`src/rtl/snake_game_ctrl.sv`:
```
// Snake game sequencer: move tick, direction filter, body-walk handshake,
// length/score/food bookkeeping and run/game-over control.
module snake_game_ctrl #(
   parameter int H_LOGIC_WIDTH = 5,
   parameter int V_LOGIC_WIDTH = 5,
   parameter logic [H_LOGIC_WIDTH-1:0] H_LOGIC_MAX = H_LOGIC_WIDTH'(31),
   parameter logic [V_LOGIC_WIDTH-1:0] V_LOGIC_MAX = V_LOGIC_WIDTH'(23),
   parameter logic [24:0] TICK_CYCLES  = 25'd2_500_000,
   parameter logic [9:0]  INIT_LEN     = 10'd3,
   parameter logic [9:0]  MAX_LEN      = 10'd200,
   parameter logic [9:0]  BODY_TIMEOUT = 10'd255
) (
   input  logic                     clk,
   input  logic                     rst,
   input  logic [3:0]               btn,
   input  logic                     start,
   input  logic [H_LOGIC_WIDTH-1:0] head_x,
   input  logic [V_LOGIC_WIDTH-1:0] head_y,
   input  logic                     is_end,
   input  logic                     bite_self,
   output logic                     game_rst,
   output logic                     vld,
   output logic [3:0]               way,
   output logic                     pixel_done,
   output logic [9:0]               length,
   output logic [H_LOGIC_WIDTH-1:0] food_x,
   output logic [V_LOGIC_WIDTH-1:0] food_y,
   output logic [9:0]               score,
   output logic                     game_over
);

   // state   | meaning
   // S_IDLE  | waiting for start, outputs idle
   // S_INIT  | one cycle: pulse game_rst, load new-game values
   // S_WAIT  | counting the move tick
   // S_MOVE  | one cycle: vld pulse with the applied direction
   // S_BODY  | pixel_done high until is_end or watchdog expiry
   // S_CHECK | one cycle: food hit test
   // S_OVER  | game_over high until start
   typedef enum logic [2:0] {
      S_IDLE, S_INIT, S_WAIT, S_MOVE, S_BODY, S_CHECK, S_OVER
   } state_t;

   localparam logic [3:0] DIR_RIGHT = 4'b1000;
   localparam logic [9:0] LFSR_SEED = 10'h2A5;
   localparam logic [H_LOGIC_WIDTH-1:0] FOOD_X0 = H_LOGIC_WIDTH'(16);
   localparam logic [V_LOGIC_WIDTH-1:0] FOOD_Y0 = V_LOGIC_WIDTH'(12);

   state_t state, state_nxt;
   logic [24:0] tick_cnt;
   logic [9:0]  wdog_cnt;
   logic [9:0]  lfsr;
   logic [3:0]  pending;
   logic        in_play, dir_ok, food_hit, tick_done, body_done;
   logic [3:0]  rev_way;
   logic [H_LOGIC_WIDTH-1:0] fx_raw, food_x_nxt;
   logic [V_LOGIC_WIDTH-1:0] fy_raw, food_y_nxt;

   always_comb begin
      state_nxt = state;
      in_play   = (state == S_WAIT) || (state == S_MOVE) ||
                  (state == S_BODY) || (state == S_CHECK);
      tick_done = (tick_cnt == TICK_CYCLES - 25'd1);
      body_done = is_end || (wdog_cnt == BODY_TIMEOUT - 10'd1);
      food_hit  = (head_x == food_x) && (head_y == food_y);
      rev_way   = {way[2], way[3], way[0], way[1]};
      dir_ok    = $onehot(btn) && (btn != rev_way);
      fx_raw    = lfsr[H_LOGIC_WIDTH-1:0];
      fy_raw    = lfsr[H_LOGIC_WIDTH+V_LOGIC_WIDTH-1:H_LOGIC_WIDTH];
      food_x_nxt = (int'(fx_raw) > int'(H_LOGIC_MAX)) ?
                   H_LOGIC_WIDTH'(int'(fx_raw) - int'(H_LOGIC_MAX) - 1) : fx_raw;
      food_y_nxt = (int'(fy_raw) > int'(V_LOGIC_MAX)) ?
                   V_LOGIC_WIDTH'(int'(fy_raw) - int'(V_LOGIC_MAX) - 1) : fy_raw;
      case (state)
         S_IDLE:  if (start) state_nxt = S_INIT;
         S_INIT:  state_nxt = S_WAIT;
         S_WAIT:  if (tick_done) state_nxt = S_MOVE;
         S_MOVE:  state_nxt = S_BODY;
         S_BODY:  if (body_done) state_nxt = S_CHECK;
         S_CHECK: state_nxt = S_WAIT;
         S_OVER:  if (start) state_nxt = S_INIT;
         default: state_nxt = S_IDLE;
      endcase
      if (in_play && bite_self) state_nxt = S_OVER;
   end

   // Status outputs are registered from the next state so they track the state exactly.
   always_ff @(posedge clk) begin
      if (!rst) begin
         state      <= S_IDLE;
         tick_cnt   <= '0;
         wdog_cnt   <= '0;
         lfsr       <= LFSR_SEED;
         pending    <= DIR_RIGHT;
         way        <= DIR_RIGHT;
         length     <= INIT_LEN;
         score      <= '0;
         food_x     <= FOOD_X0;
         food_y     <= FOOD_Y0;
         game_rst   <= 1'b0;
         vld        <= 1'b0;
         pixel_done <= 1'b0;
         game_over  <= 1'b0;
      end else begin
         state      <= state_nxt;
         lfsr       <= {lfsr[8:0], lfsr[9] ^ lfsr[6]};
         game_rst   <= (state_nxt == S_INIT);
         vld        <= (state_nxt == S_MOVE);
         pixel_done <= (state_nxt == S_BODY);
         game_over  <= (state_nxt == S_OVER);
         tick_cnt   <= (state == S_WAIT && state_nxt == S_WAIT) ? tick_cnt + 25'd1 : '0;
         wdog_cnt   <= (state == S_BODY && state_nxt == S_BODY) ? wdog_cnt + 10'd1 : '0;
         if (state == S_INIT) begin
            length  <= INIT_LEN;
            score   <= '0;
            way     <= DIR_RIGHT;
            pending <= DIR_RIGHT;
            food_x  <= FOOD_X0;
            food_y  <= FOOD_Y0;
         end else begin
            if (in_play && dir_ok) pending <= btn;
            if (state == S_WAIT && state_nxt == S_MOVE) way <= pending;
            if (state == S_CHECK && state_nxt == S_WAIT && food_hit) begin
               length <= (length < MAX_LEN) ? length + 10'd1 : MAX_LEN;
               score  <= (score != 10'h3FF) ? score + 10'd1 : score;
               food_x <= food_x_nxt;
               food_y <= food_y_nxt;
            end
         end
      end
   end

endmodule

```
`config.mk`:
```
export PLATFORM = asap7
export DESIGN_NAME = snake_game_ctrl
export DESIGN_NICKNAME = d
export VERILOG_FILES = /design/src/rtl/snake_game_ctrl.sv
export SDC_FILE = /design/constraint.sdc
export NUM_CORES = 1
export LEC_CHECK = 0
export BUFFER_PORTS_ARGS = -buffer_cell BUFx3_ASAP7_75t_R
export CORE_MARGIN = 3
export CORE_UTILIZATION = 58
export CORNER = WC
export CTS_CLUSTER_DIAMETER = 40
export CTS_CLUSTER_SIZE = 16
export DETAILED_ROUTE_END_ITERATION = 6
export GPL_TIMING_DRIVEN = 0
export PLACE_DENSITY = 0.88
export SLEW_MARGIN = 0
export SYNTH_ARGS = -nofsm -noshare
export SYNTH_HDL_FRONTEND = slang
export SYNTH_SLANG_ARGS = --single-unit
```
`constraint.sdc`:
```
# times in ps, capacitances in fF
create_clock -name clk -period 610 [get_ports clk]
set_input_delay 61 -clock clk [delete_from_list [all_inputs] [get_ports clk]]
set_output_delay 61 -clock clk [all_outputs]
set_load 10 [all_outputs]
```
==> results of run 1 <==
layout make-up:
cell class	instances	area share [%]
plain buffers	28	3.105
tie cells	2	0.1267
well taps	72	3.041
clock inverters	2	0.3168
multi-input cells	288	43.36
inverters	64	4.076
repair buffers	53	6.716
clock buffers	13	2.091
flip-flops and latches	88	37.17
worst paths after layout:
path	end	slack [ps]	from	cells after the start
max	tick_cnt[24]	61	tick_cnt[0]	6
min	game_rst	12	start	3
min reg2reg	lfsr[5]	75	lfsr[4]	1
max reg2reg	tick_cnt[24]	61	tick_cnt[0]	6
critical path, stage by stage (launching register included):
cell and delay [ps]:
DFFHQNx1 114, OR5x1 99, OR4x1 91, OR3x1 70
OR4x1 70, XOR2x2 55, AND2x4 26
layer usage:
layer  GRT usage, %  vias to the layer above  wire [um]
M1                -                     1680          -
M2            11.32                     2153        454
M3            9.649                      198        518
M4            1.823                       32         98
M5            1.791                        0         47
M6                0                        0          0
M7                0                        -          0
logic make-up (layout without fill, tap and decap cells):
family                    count (synthesis)  in the layout
other                                     1              2
AOI/OAI and AO/OA                        62             62
xor gates and xnor gates                 29             29
buffers and inverters                    92            160
DFF                                      88             88
and+or+nand+nor                         197            197
stage by stage:
| step | instances | util (%) | area, um^2 | setup WS [ps] |
|---|---|---|---|---|
| floorplan | 470 | - | 60.64 | 102.3 |
| global placement | 595 | 68.28 | 67.37 | 82.66 |
| detailed placement | 595 | 68.28 | 67.37 | 77.57 |
| CTS | 610 | 69.96 | 69.04 | 62.65 |
| global route | 610 | 69.96 | 69.04 | 49.67 |
| finish | 610 | 69.96 | 69.04 | 61.08 |
cells in the mapped netlist:
library cell   n  area share, %
AND2x2        25            3.6
AND4x1        14            2.4
BUFx6f         1           0.24
AND3x2         2           0.34
INVx1         63            4.5
AO211x2        1           0.38
BUFx3          2           0.29
OR4x1         12            2.0
AO221x1        1           0.24
OR3x1         29            4.2
OA211x2       14            2.7
OR5x1          7            1.3
XNOR2x2       14            3.7
AND3x1        39            5.6
OA21x2        10            1.7
AOI211x1       4            1.2
AO21x1        18            2.6
OAI21x1        8            1.5
AO22x1         1           0.22
XOR2x2        12            3.2
NOR2x1         3           0.43
AO31x2         1           0.38
AND2x4         1           0.24
DFFHQNx1      88             42
AND5x1         4           0.77
XNOR2x1        3           0.87
INVx2          1          0.096
AOI21x1        4           0.77
OR2x2         16            2.3
NOR3x1         2           0.53
NAND2x1       43            6.2
TIELOx1        1          0.072
BUFx2         25            3.0
registers in the layout (all words and copies together), names as in the netlist, 3 cells and up:
name      count
way           4
length        8
wdog_cnt     10
food_y        5
state         3
lfsr         10
food_x        5
pending       4
score        10
tick_cnt     25
power by group through the flow:
stage	combinational, uW	clock [uW]	sequential (uW)
4_1_cts	78.7	79.1	150
6_report	78.8	78.6	150
3_3_place_gp	77.6	0	155
5_1_grt	82.8	82.9	150
2_1_floorplan	65.7	0	155
3_5_place_dp	78.6	0	155
==> impl_results.md, run 1 <==
* Vias per std cell at 6.661
* Number of routed nets with antenna violations at 0
* Total Power at 307.0 uW
* Routed vias at 4063
* Critical Path Sink Type: flop
* F_max at 1822 MHz
* DIE HEIGHT at 16.22 um
* Post-CTS resize count at 0
* Inserted Clock Buffers at 9
* Detail Placement HPWL at 883.6 um
* Core Area at 98.68 um^2
* WHS at 12.11 ps
* Initial Utilization at 61.41%
* Avg WL per Cell at 1.833 um
* XOR/XNOR Fraction of Synth Area at 7.748%
* Synthesized area at 60.59 um^2
* First-pass GRT wire length at 1.788 mm
* Reg clk slew, reported paths at 63 ps
* Share of layout cells above drive strength 1 at 35.87%
* Residual DRC at 0
* Final period util at 89.99%
* I/O Pins at 57
* Most frequent cells in the layout: DFFHQNx1 (88), INVx1 (63), BUFx3 (55), NAND2x1 (43), AND3x1 (39)
* Nets@finish at 553
* Total power density per cell area at 4447 nW/um^2
* Clock network power share at 25.6%
* Pre-Repair DR Iteration Count at 4
* Least-Margin Pin Slew at 110.7 ps
* Die Span X at 16.22 um
* Worst skew pair latency at 102 ps
* Run status: complete, no violations
* Worst Path Arrival at 628 ps
* Number of global-route vias before repair at 3795
* Sequential share of the synthesized area at 42.35%
* GRT overflow at 0
* Die area at 263.1 um^2
* Syn_area_per_cell at 0.1292 um^2
* Lkg Pwr at 0.9454 uW
* Hold-fix buffers at CTS at 0
* Post-CTS Setup Inserts at 0
* Net Sw Frac at 30.37%
* Final Setup Violations at 0
* RSZ-0062 raised after global routing: no
* Max_cap viols at 0
* ANT cells at 0
* Post-synthesis cell type count at 33
* Setup TNS at 0 ps
* Gr usage total at 5.056%
* Commonest non-fill, non-tap cell in the layout: DFFHQNx1
* Synth warn at 1
* Post-synthesis sequential element count at 88
* Rows at 36
* Clock skew at 12.10 ps
* CP required at 689 ps
* CTS tree: built
* Sequential cell area at 25.66 um^2
* Largest family of logic cells by synthesized area: simple AND/OR/NAND/NOR gates
* CP max FO at 6
* Fillers at 503
* Adder-cell share of the synthesized area at 0%
* Minimum clock period at 548.9 ps
* Sw Pwr at 93.25 uW
* Placer Congestion at 0.5198
* Worst rel slew slack at 65.42%
* Synthesized instance count at 469
* Logic pwr share at 25.7%
* Post-synthesis simple-gate area fraction at 29.98%
* WL final at 1.118 mm
* Critical Setup Path Class: reg -> reg
* Number of I/O port buffers at 53
* CTS root buf: BUFx2
* Multi-input logic area at 29.93 um^2
* Largest vdd supply drop at 2681 uV
* # clock sinks at 88
* Fraction of the mapped netlist area in compound gates at 11.67%
* Worst setup SP type: flop
* H-tree Lvls at 3
* P&R area growth vs syn at 13.93%
* Pin count of the biggest net entering global routing at 15
* Seq pwr share at 48.7%
* Final hold vios at 0
* Power Internal at 212.8 uW
* Slew Viols, Final at 0
* Initial DRC count at 125
* Clock tree buffer depth at 2
* Hold Path Class: in -> reg
Note: power is estimated with default switching activity, not from simulation.
==> inputs of run 2 (changes only) <==
--- a/config.mk
+++ b/config.mk
@@ -5,15 +5,16 @@
 export SDC_FILE = /design/constraint.sdc
 export NUM_CORES = 1
 export LEC_CHECK = 0
+export ABC_AREA = 1
 export BUFFER_PORTS_ARGS = -buffer_cell BUFx3_ASAP7_75t_R
 export CORE_MARGIN = 3
-export CORE_UTILIZATION = 58
+export CORE_UTILIZATION = 60
 export CORNER = WC
 export CTS_CLUSTER_DIAMETER = 40
 export CTS_CLUSTER_SIZE = 16
 export DETAILED_ROUTE_END_ITERATION = 6
 export GPL_TIMING_DRIVEN = 0
-export PLACE_DENSITY = 0.88
+export PLACE_DENSITY = 0.89
 export SLEW_MARGIN = 0
 export SYNTH_ARGS = -nofsm -noshare
 export SYNTH_HDL_FRONTEND = slang
==> impl_results.md, run 2 <==
* I/O Pins at 57 (unchanged)
* Die Span X at 17.27 um (+6.4%)
* Number of flip-flops in the largest register at 25 (unchanged)
* Synth cell count leaders: DFFHQNx1 (88), INVx1 (83), NAND2x1 (78), NOR2x1 (72), XOR2x2 (35)
* P&R area growth vs syn at 11.56%
* Post-synthesis sequential element count at 88 (unchanged)
* Worst setup SP type: flop
* Wl on M2 at 531 um (+17%)
* Nets@finish at 673 (+22%)
* Post-layout instance area at 84.99 um^2 (+23%)
* Core Area at 121.3 um^2 (+23%)
* Synth warn at 1 (unchanged)
* Cell count of the worst reg-to-reg path at 11 (+5)
* Cell taking the most area after synthesis: DFFHQNx1
* Reg clk slew, reported paths at 39 ps (-24 ps)
* M4 WL at 86 um (-12%)
* Lkg Pwr at 1.136 uW (+20%)
* CTS root buf: BUFx4
* First-pass GRT wire length at 2.156 mm (+21%)
* Placer Congestion at 0.5339 (+2.7%)
* Detail Placement HPWL at 1.052 mm (+19%)
* WL final at 1.293 mm (+16%)
* Final period util at 84.60% (-5.4 points)
* CP max FO at 10 (+4)
* Total power density per cell area at 4178 nW/um^2 (-6.0%)
* Largest vdd supply drop at 3316 uV (+24%)
* Least-Margin Pin Slew at 198.4 ps (+87.74 ps)
* Syn_area_per_cell at 0.1296 um^2 (+0.28%)
* F_max at 1938 MHz (+6.4%)
* Clock skew at 7.101 ps (-5.002 ps)
* RSZ-0062 raised after global routing: no
* CTS tree: built
* Crit path from: state[1]
* # clock sinks at 88 (unchanged)
* Synthesized area at 76.18 um^2 (+26%)
* Prevailing post-synth register cell: DFFHQNx1
* Number of global-route vias before repair at 4524 (+19%)
* GRT overflow at 0 (unchanged)
* Post-CTS resize count at 0 (unchanged)
* Placed cell area at 83.19 um^2 (+23%)
* Final hold vios at 0 (unchanged)
* Sequential share of the synthesized area at 33.68% (-8.7 points)
* Final Setup Violations at 0 (unchanged)
* Slew Viols, Final at 0 (unchanged)
* Inserted Clock Buffers at 9 (unchanged)
* Routed vias at 4589 (+13%)
* Gr usage total at 5.418% (+0.36 points)
* Number of routed nets with antenna violations at 0 (unchanged)
* Most common cell in the netlist: DFFHQNx1
* Post-synthesis cell type count at 33 (unchanged)
* Synthesized instance count at 588 (+25%)
* DR WL M3 at 638 um (+23%)
* Worst skew pair latency at 94 ps (-8 ps)
* Post-CTS Setup Inserts at 0 (unchanged)
* Setup TNS at 0 ps (unchanged)
* H-tree Lvls at 3 (unchanged)
* ANT cells at 0 (unchanged)
* Initial DRC count at 122 (-2.4%)
* Most frequent cells in the layout: DFFHQNx1 (88), INVx1 (83), NAND2x1 (78), NOR2x1 (72), BUFx3 (55)
* Largest cells by area after synthesis: DFFHQNx1 (34%), NAND2x1 (9.0%), NOR2x1 (8.3%)
* Initial Utilization at 62.80% (+1.4 points)
* Hold Path Class: in -> reg
* Hold path cells at 3 (unchanged)
* Run status: complete, no violations
* Synth top area share at 33.68% (-8.7 points)
* Worst setup endpoint: tick_cnt[13]
* Async S/R FF share, synth at 0% (unchanged)
* Pin count of the biggest net entering global routing at 14 (-1)
* Die area at 298.1 um^2 (+13%)
* Critical R2R Launch: state[1]
* Vias per std cell at 6.218 (-6.6%)
* R2R Setup Slk at 94 ps (+33 ps)
* Worst Path Arrival at 587 ps (-41 ps)
* Minimum clock period at 516.0 ps (-32.88 ps)
* Clock tree buffer depth at 2 (unchanged)
* Max_cap viols at 0 (unchanged)
* Number of I/O port buffers at 53 (unchanged)
* Rows at 40 (+11%)
* DIE HEIGHT at 17.27 um (+6.4%)
* Worst rel slew slack at 38.00% (-27 points)
* Pre-Repair DR Iteration Count at 4 (unchanged)
* R2r endpoint: tick_cnt[13]
* CP required at 681 ps (-8 ps)
* Share of layout cells above drive strength 1 at 31.91% (-4.0 points)
* Residual DRC at 0 (unchanged)
* Critical Path Sink Type: flop
* Critical Setup Path Class: reg -> reg
* Avg WL per Cell at 1.752 um (-4.4%)
* Most flop-heavy register: tick_cnt
* Commonest non-fill, non-tap cell in the layout: DFFHQNx1
* Fillers at 622 (+24%)
==> run 2: cell count changes in the layout (fill, tap and decap cells not counted), moves of 12 or more <==
cell,before,now
INVx1,63,83
OAI21x1,8,20
AOI21x1,4,33
NAND2x1,43,78
AND3x1,39,23
OR2x2,16,0
OR3x1,29,5
NAND3x1,0,24
XOR2x2,12,35
AND3x4,0,17
BUFx2,34,16
NOR2x1,3,72
==> run 2: worst min path at each step <==
stage / to / startpoint / slack [ps]
after global routing: lfsr[5] / rst / 15
final: lfsr[5] / rst / 21
after floorplan: lfsr[5] / lfsr[4] / 73
after CTS: lfsr[5] / rst / 21
after global placement: lfsr[5] / lfsr[4] / 76
after detailed placement: lfsr[5] / lfsr[4] / 74
==> run 2: power by group <==
part           switching (uW)  leakage, uW  total, uW  internal [uW]
Sequential               7.05        0.233        156            148
Combinational            76.4        0.873        118           40.9
Clock                    42.8       0.0297       81.3           38.4
==> run 2: area by class of cell <==
class,count,area [um^2],share of cell area [%]
Multi-Input combinational cell,384,43.89,51.64
Sequential cell,88,25.66,30.19
Timing Repair Buffer,54,4.709,5.541
Inverter,93,4.257,5.009
Buffer,22,2.333,2.745
Tap cell,80,2.333,2.745
Clock buffer,13,1.575,1.853
Clock inverter,2,0.1458,0.1716
Tie cell,2,0.08748,0.1029
==> run 2: critical path, cell delays in order (launching register included) <==
cell	delay [ps]
DFFHQNx1	116
INVx2	44
NAND3x1	40
NOR2x1	29
NAND2x1	26
OAI21x1	18
OAI21x1	48
AND3x1	56
BUFx6f	36
BUFx12f	35
OAI21x1	19
AOI21x1	20
==> run 2: logic make-up (layout without fill, tap and decap cells) <==
family	after synthesis	in the layout	synth area share, %
xor+xnor	38	38	8.000
other cells	1	2	0.05742
flops	88	88	33.68
buf+inv	115	184	8.651
simple gates	268	268	38.03
compound gates	78	78	11.58
==> run 2: metal layers <==
layer / share of wire [%] / GRT usage (%) / vias to the layer above
M6: 0 / 0 / 0
M3: 49 / 10.88 / 166
M7: 0 / 0 / -
M4: 6.7 / 1.658 / 44
M5: 2.9 / 1.441 / 0
M1: - / - / 1952
M2: 41 / 12.22 / 2427
==> run 2: per-stage QoR <==
step	worst slack [ps]	util, %	cells	hold slack, ps	power (uW)
CTS	99.53	70.06	738	20.81	356.9
floorplan	135.9	-	589	73.09	261.5
detailed placement	105.8	68.58	722	74.29	279.8
finish	93.96	70.06	738	20.92	355.1
global route	70.40	70.06	738	14.90	367.1
global placement	108.9	68.58	722	75.61	278.4
==> run 2: repair_timing <==
item / CTS / global route
hold buffers: 1 / 0
endpoints found under the setup margin: 0 / 0
endpoints found under the hold margin: 4 / 0
==> inputs of run 3 (changes only) <==
==> constraint.sdc (replaced) <==
# times in ps, capacitances in fF
create_clock -name clk -period 510 [get_ports clk]
set_input_delay 51 -clock clk [delete_from_list [all_inputs] [get_ports clk]]
set_output_delay 51 -clock clk [all_outputs]
set_load 10 [all_outputs]
==> impl_results.md, run 3 (synthesis results as in run 2) <==
* Lkg Pwr at 1.182 uW (+4.1%)
* Critical R2R Launch: state[1]
* Post-Route Utilization at 71.57% (+1.5 points)
* Largest vdd supply drop at 4145 uV (+25%)
* Crit path from: state[1]
* Vias per std cell at 6.254 (+0.57%)
* Final period util at 97.22% (+13 points)
* Share of layout cells above drive strength 1 at 34.12% (+2.2 points)
* Number of flip-flops in the largest register at 25 (unchanged)
* Most flop-heavy register: tick_cnt
* CP max FO at 10 (unchanged)
* H-tree Lvls at 3 (unchanged)
* Slew Viols, Final at 0 (unchanged)
* Number of I/O port buffers at 53 (unchanged)
* Run status: complete, no violations
* Hold_sp: rst
* WP buf/inv at 3 (unchanged)
* Worst path cell trace: XOR2x2, AND2x4, INVx3, NAND3x2, NOR2x2, AND3x1, BUFx6f, BUFx12f, OAI21x1, AOI21x1
* Avg WL per Cell at 1.754 um (+0.13%)
* Fin cells at 757 (+2.6%)
* Fillers at 607 (-2.4%)
* Multi-input logic area at 44.08 um^2 (+0.43%)
* Sequential cell area at 25.66 um^2 (unchanged)
* Hold Path Class: in -> reg
* Worst setup SP type: flop
* Pre-Repair DR Iteration Count at 4 (unchanged)
* # clock sinks at 88 (unchanged)
* Rows at 40 (unchanged)
* Routed vias at 4734 (+3.2%)
* Total Power at 437.6 uW (+23%)
* First-pass GRT wire length at 2.168 mm (+0.56%)
* Setup TNS at 0 ps (unchanged)
* Most frequent cells in the layout: DFFHQNx1 (88), INVx1 (83), NAND2x1 (78), NOR2x1 (71), BUFx3 (57)
* GRT overflow at 0 (unchanged)
* Pin count of the biggest net entering global routing at 14 (unchanged)
* DIE HEIGHT at 17.27 um (unchanged)
* Inst Count DP at 722 (unchanged)
* Inserted Clock Buffers at 9 (unchanged)
* Pre-CTS setup slack at 5.841 ps (-100.0 ps)
* Number of routed nets with antenna violations at 0 (unchanged)
* Least-Margin Pin Slew at 138.3 ps (-60.08 ps)
* Worst skew pair latency at 94 ps (about the same)
* Minimum clock period at 495.8 ps (-20.23 ps)
* Initial Utilization at 62.80% (unchanged)
* Residual DRC at 0 (unchanged)
* P&R area growth vs syn at 13.97%
* Detail Placement HPWL at 1.052 mm (unchanged)
* ANT cells at 0 (unchanged)
* CTS tree: built
* Worst rel slew slack at 56.77% (+19 points)
* Final Setup Violations at 0 (unchanged)
* F_max at 2017 MHz (+4.1%)
* Crit-path max cell delay at 116 ps (about the same)
* Initial DRC count at 110 (-9.8%)
* Placer Congestion at 0.5339 (unchanged)
* Reg clk slew, reported paths at 39 ps (about the same)
* Commonest non-fill, non-tap cell in the layout: DFFHQNx1
* Number of global-route vias before repair at 4537 (+0.29%)
* Worst Path Arrival at 567 ps (-20 ps)
* Die area at 298.1 um^2 (unchanged)
* R2R Setup Slk at 14 ps (-80 ps)
* Die Span X at 17.27 um (unchanged)
* Critical Path Sink Type: flop
* Core Area at 121.3 um^2 (unchanged)
* CTS root buf: BUFx4
* Crit path max-delay cell type: DFFHQNx1
* Clock skew at 7.092 ps (-0.009370 ps)
* WL final at 1.328 mm (+2.7%)
* Max_cap viols at 0 (unchanged)
* I/O Pins at 57 (unchanged)
* Gr usage total at 5.452% (+0.034 points)
* Nets@finish at 692 (+2.8%)
* CP required at 581 ps (-100 ps)
* Final worst slack at 14.19 ps (-79.77 ps)
* Clock tree buffer depth at 2 (unchanged)
* RSZ-0062 raised after global routing: yes
* Critical Setup Path Class: reg -> reg
* Largest delay share family, worst path: simple AND/OR/NAND/NOR gates
* Total power density per cell area at 5040 nW/um^2 (+21%)
* Final hold vios at 0 (unchanged)
-- run 3: changes by cell type in the layout (fill, tap and decap cells not counted), moves of 2 or more --
| cell | delta |
|---|---|
| BUFx2 | +13 |
| BUFx3 | +2 |
| BUFx4f | +2 |
| BUFx6f | +2 |
-- run 3: worst paths after layout --
path	cells after the start	endpoint
worst max-delay path	10	tick_cnt[13]
worst min-delay path	3	lfsr[5]
worst max register to register	10	tick_cnt[13]
worst min register to register	1	lfsr[5]
-- run 3: per-layer routing --
metal	global-route usage [%]	vias up	wire [um]
M1	-	1989	-
M2	12.25	2498	533
M3	11.00	199	660
M4	1.658	48	97
M5	1.441	0	37
M6	0	0	0
M7	0	-	0
-- run 3: repair_timing --
action,4_1_cts,5_1_grt
endpoints found under the setup margin,3,38
cloned,0,2
hold buffers,1,0
setup buffers,4,13
gates resized for setup,0,6
pin swaps,0,6
hold endpoints to repair,4,0
-- run 3: where the power goes --
part           switching, uW  leakage [uW]  internal, uW
Combinational           94.8         0.919          58.7
Clock                   51.2        0.0297          46.0
Sequential              8.44         0.233           177
Total                    154          1.18           282
-- run 3: cell type report --
| type | instances | area share, % |
|---|---|---|
| sequential | 88 | 29.55 |
| inverter | 93 | 4.903 |
| tap | 80 | 2.687 |
| clock inverter | 2 | 0.1679 |
| buffer | 22 | 2.687 |
| tie | 2 | 0.1008 |
| clock buffer | 13 | 1.814 |
| timing repair buffer | 73 | 7.322 |
| multi-input combinational | 384 | 50.76 |
-- run 3: per-stage QoR --
step                      hold slack (ps)  instance area (um^2)
final                               10.54                 86.82
after CTS                           10.81                 85.29
after floorplan                     73.09                 76.22
after detailed placement            74.29                 83.19
after global routing                4.945                 86.82
after global placement              75.61                 83.19
-- run 3: worst reg2reg max path, delay by kind of cell (launching register included) --
family | cells | stage delay, ps
simple gates | 4 | 150
xor+xnor | 1 | 71
buf+inv | 3 | 94
flops | 1 | 116
compound gates | 2 | 42
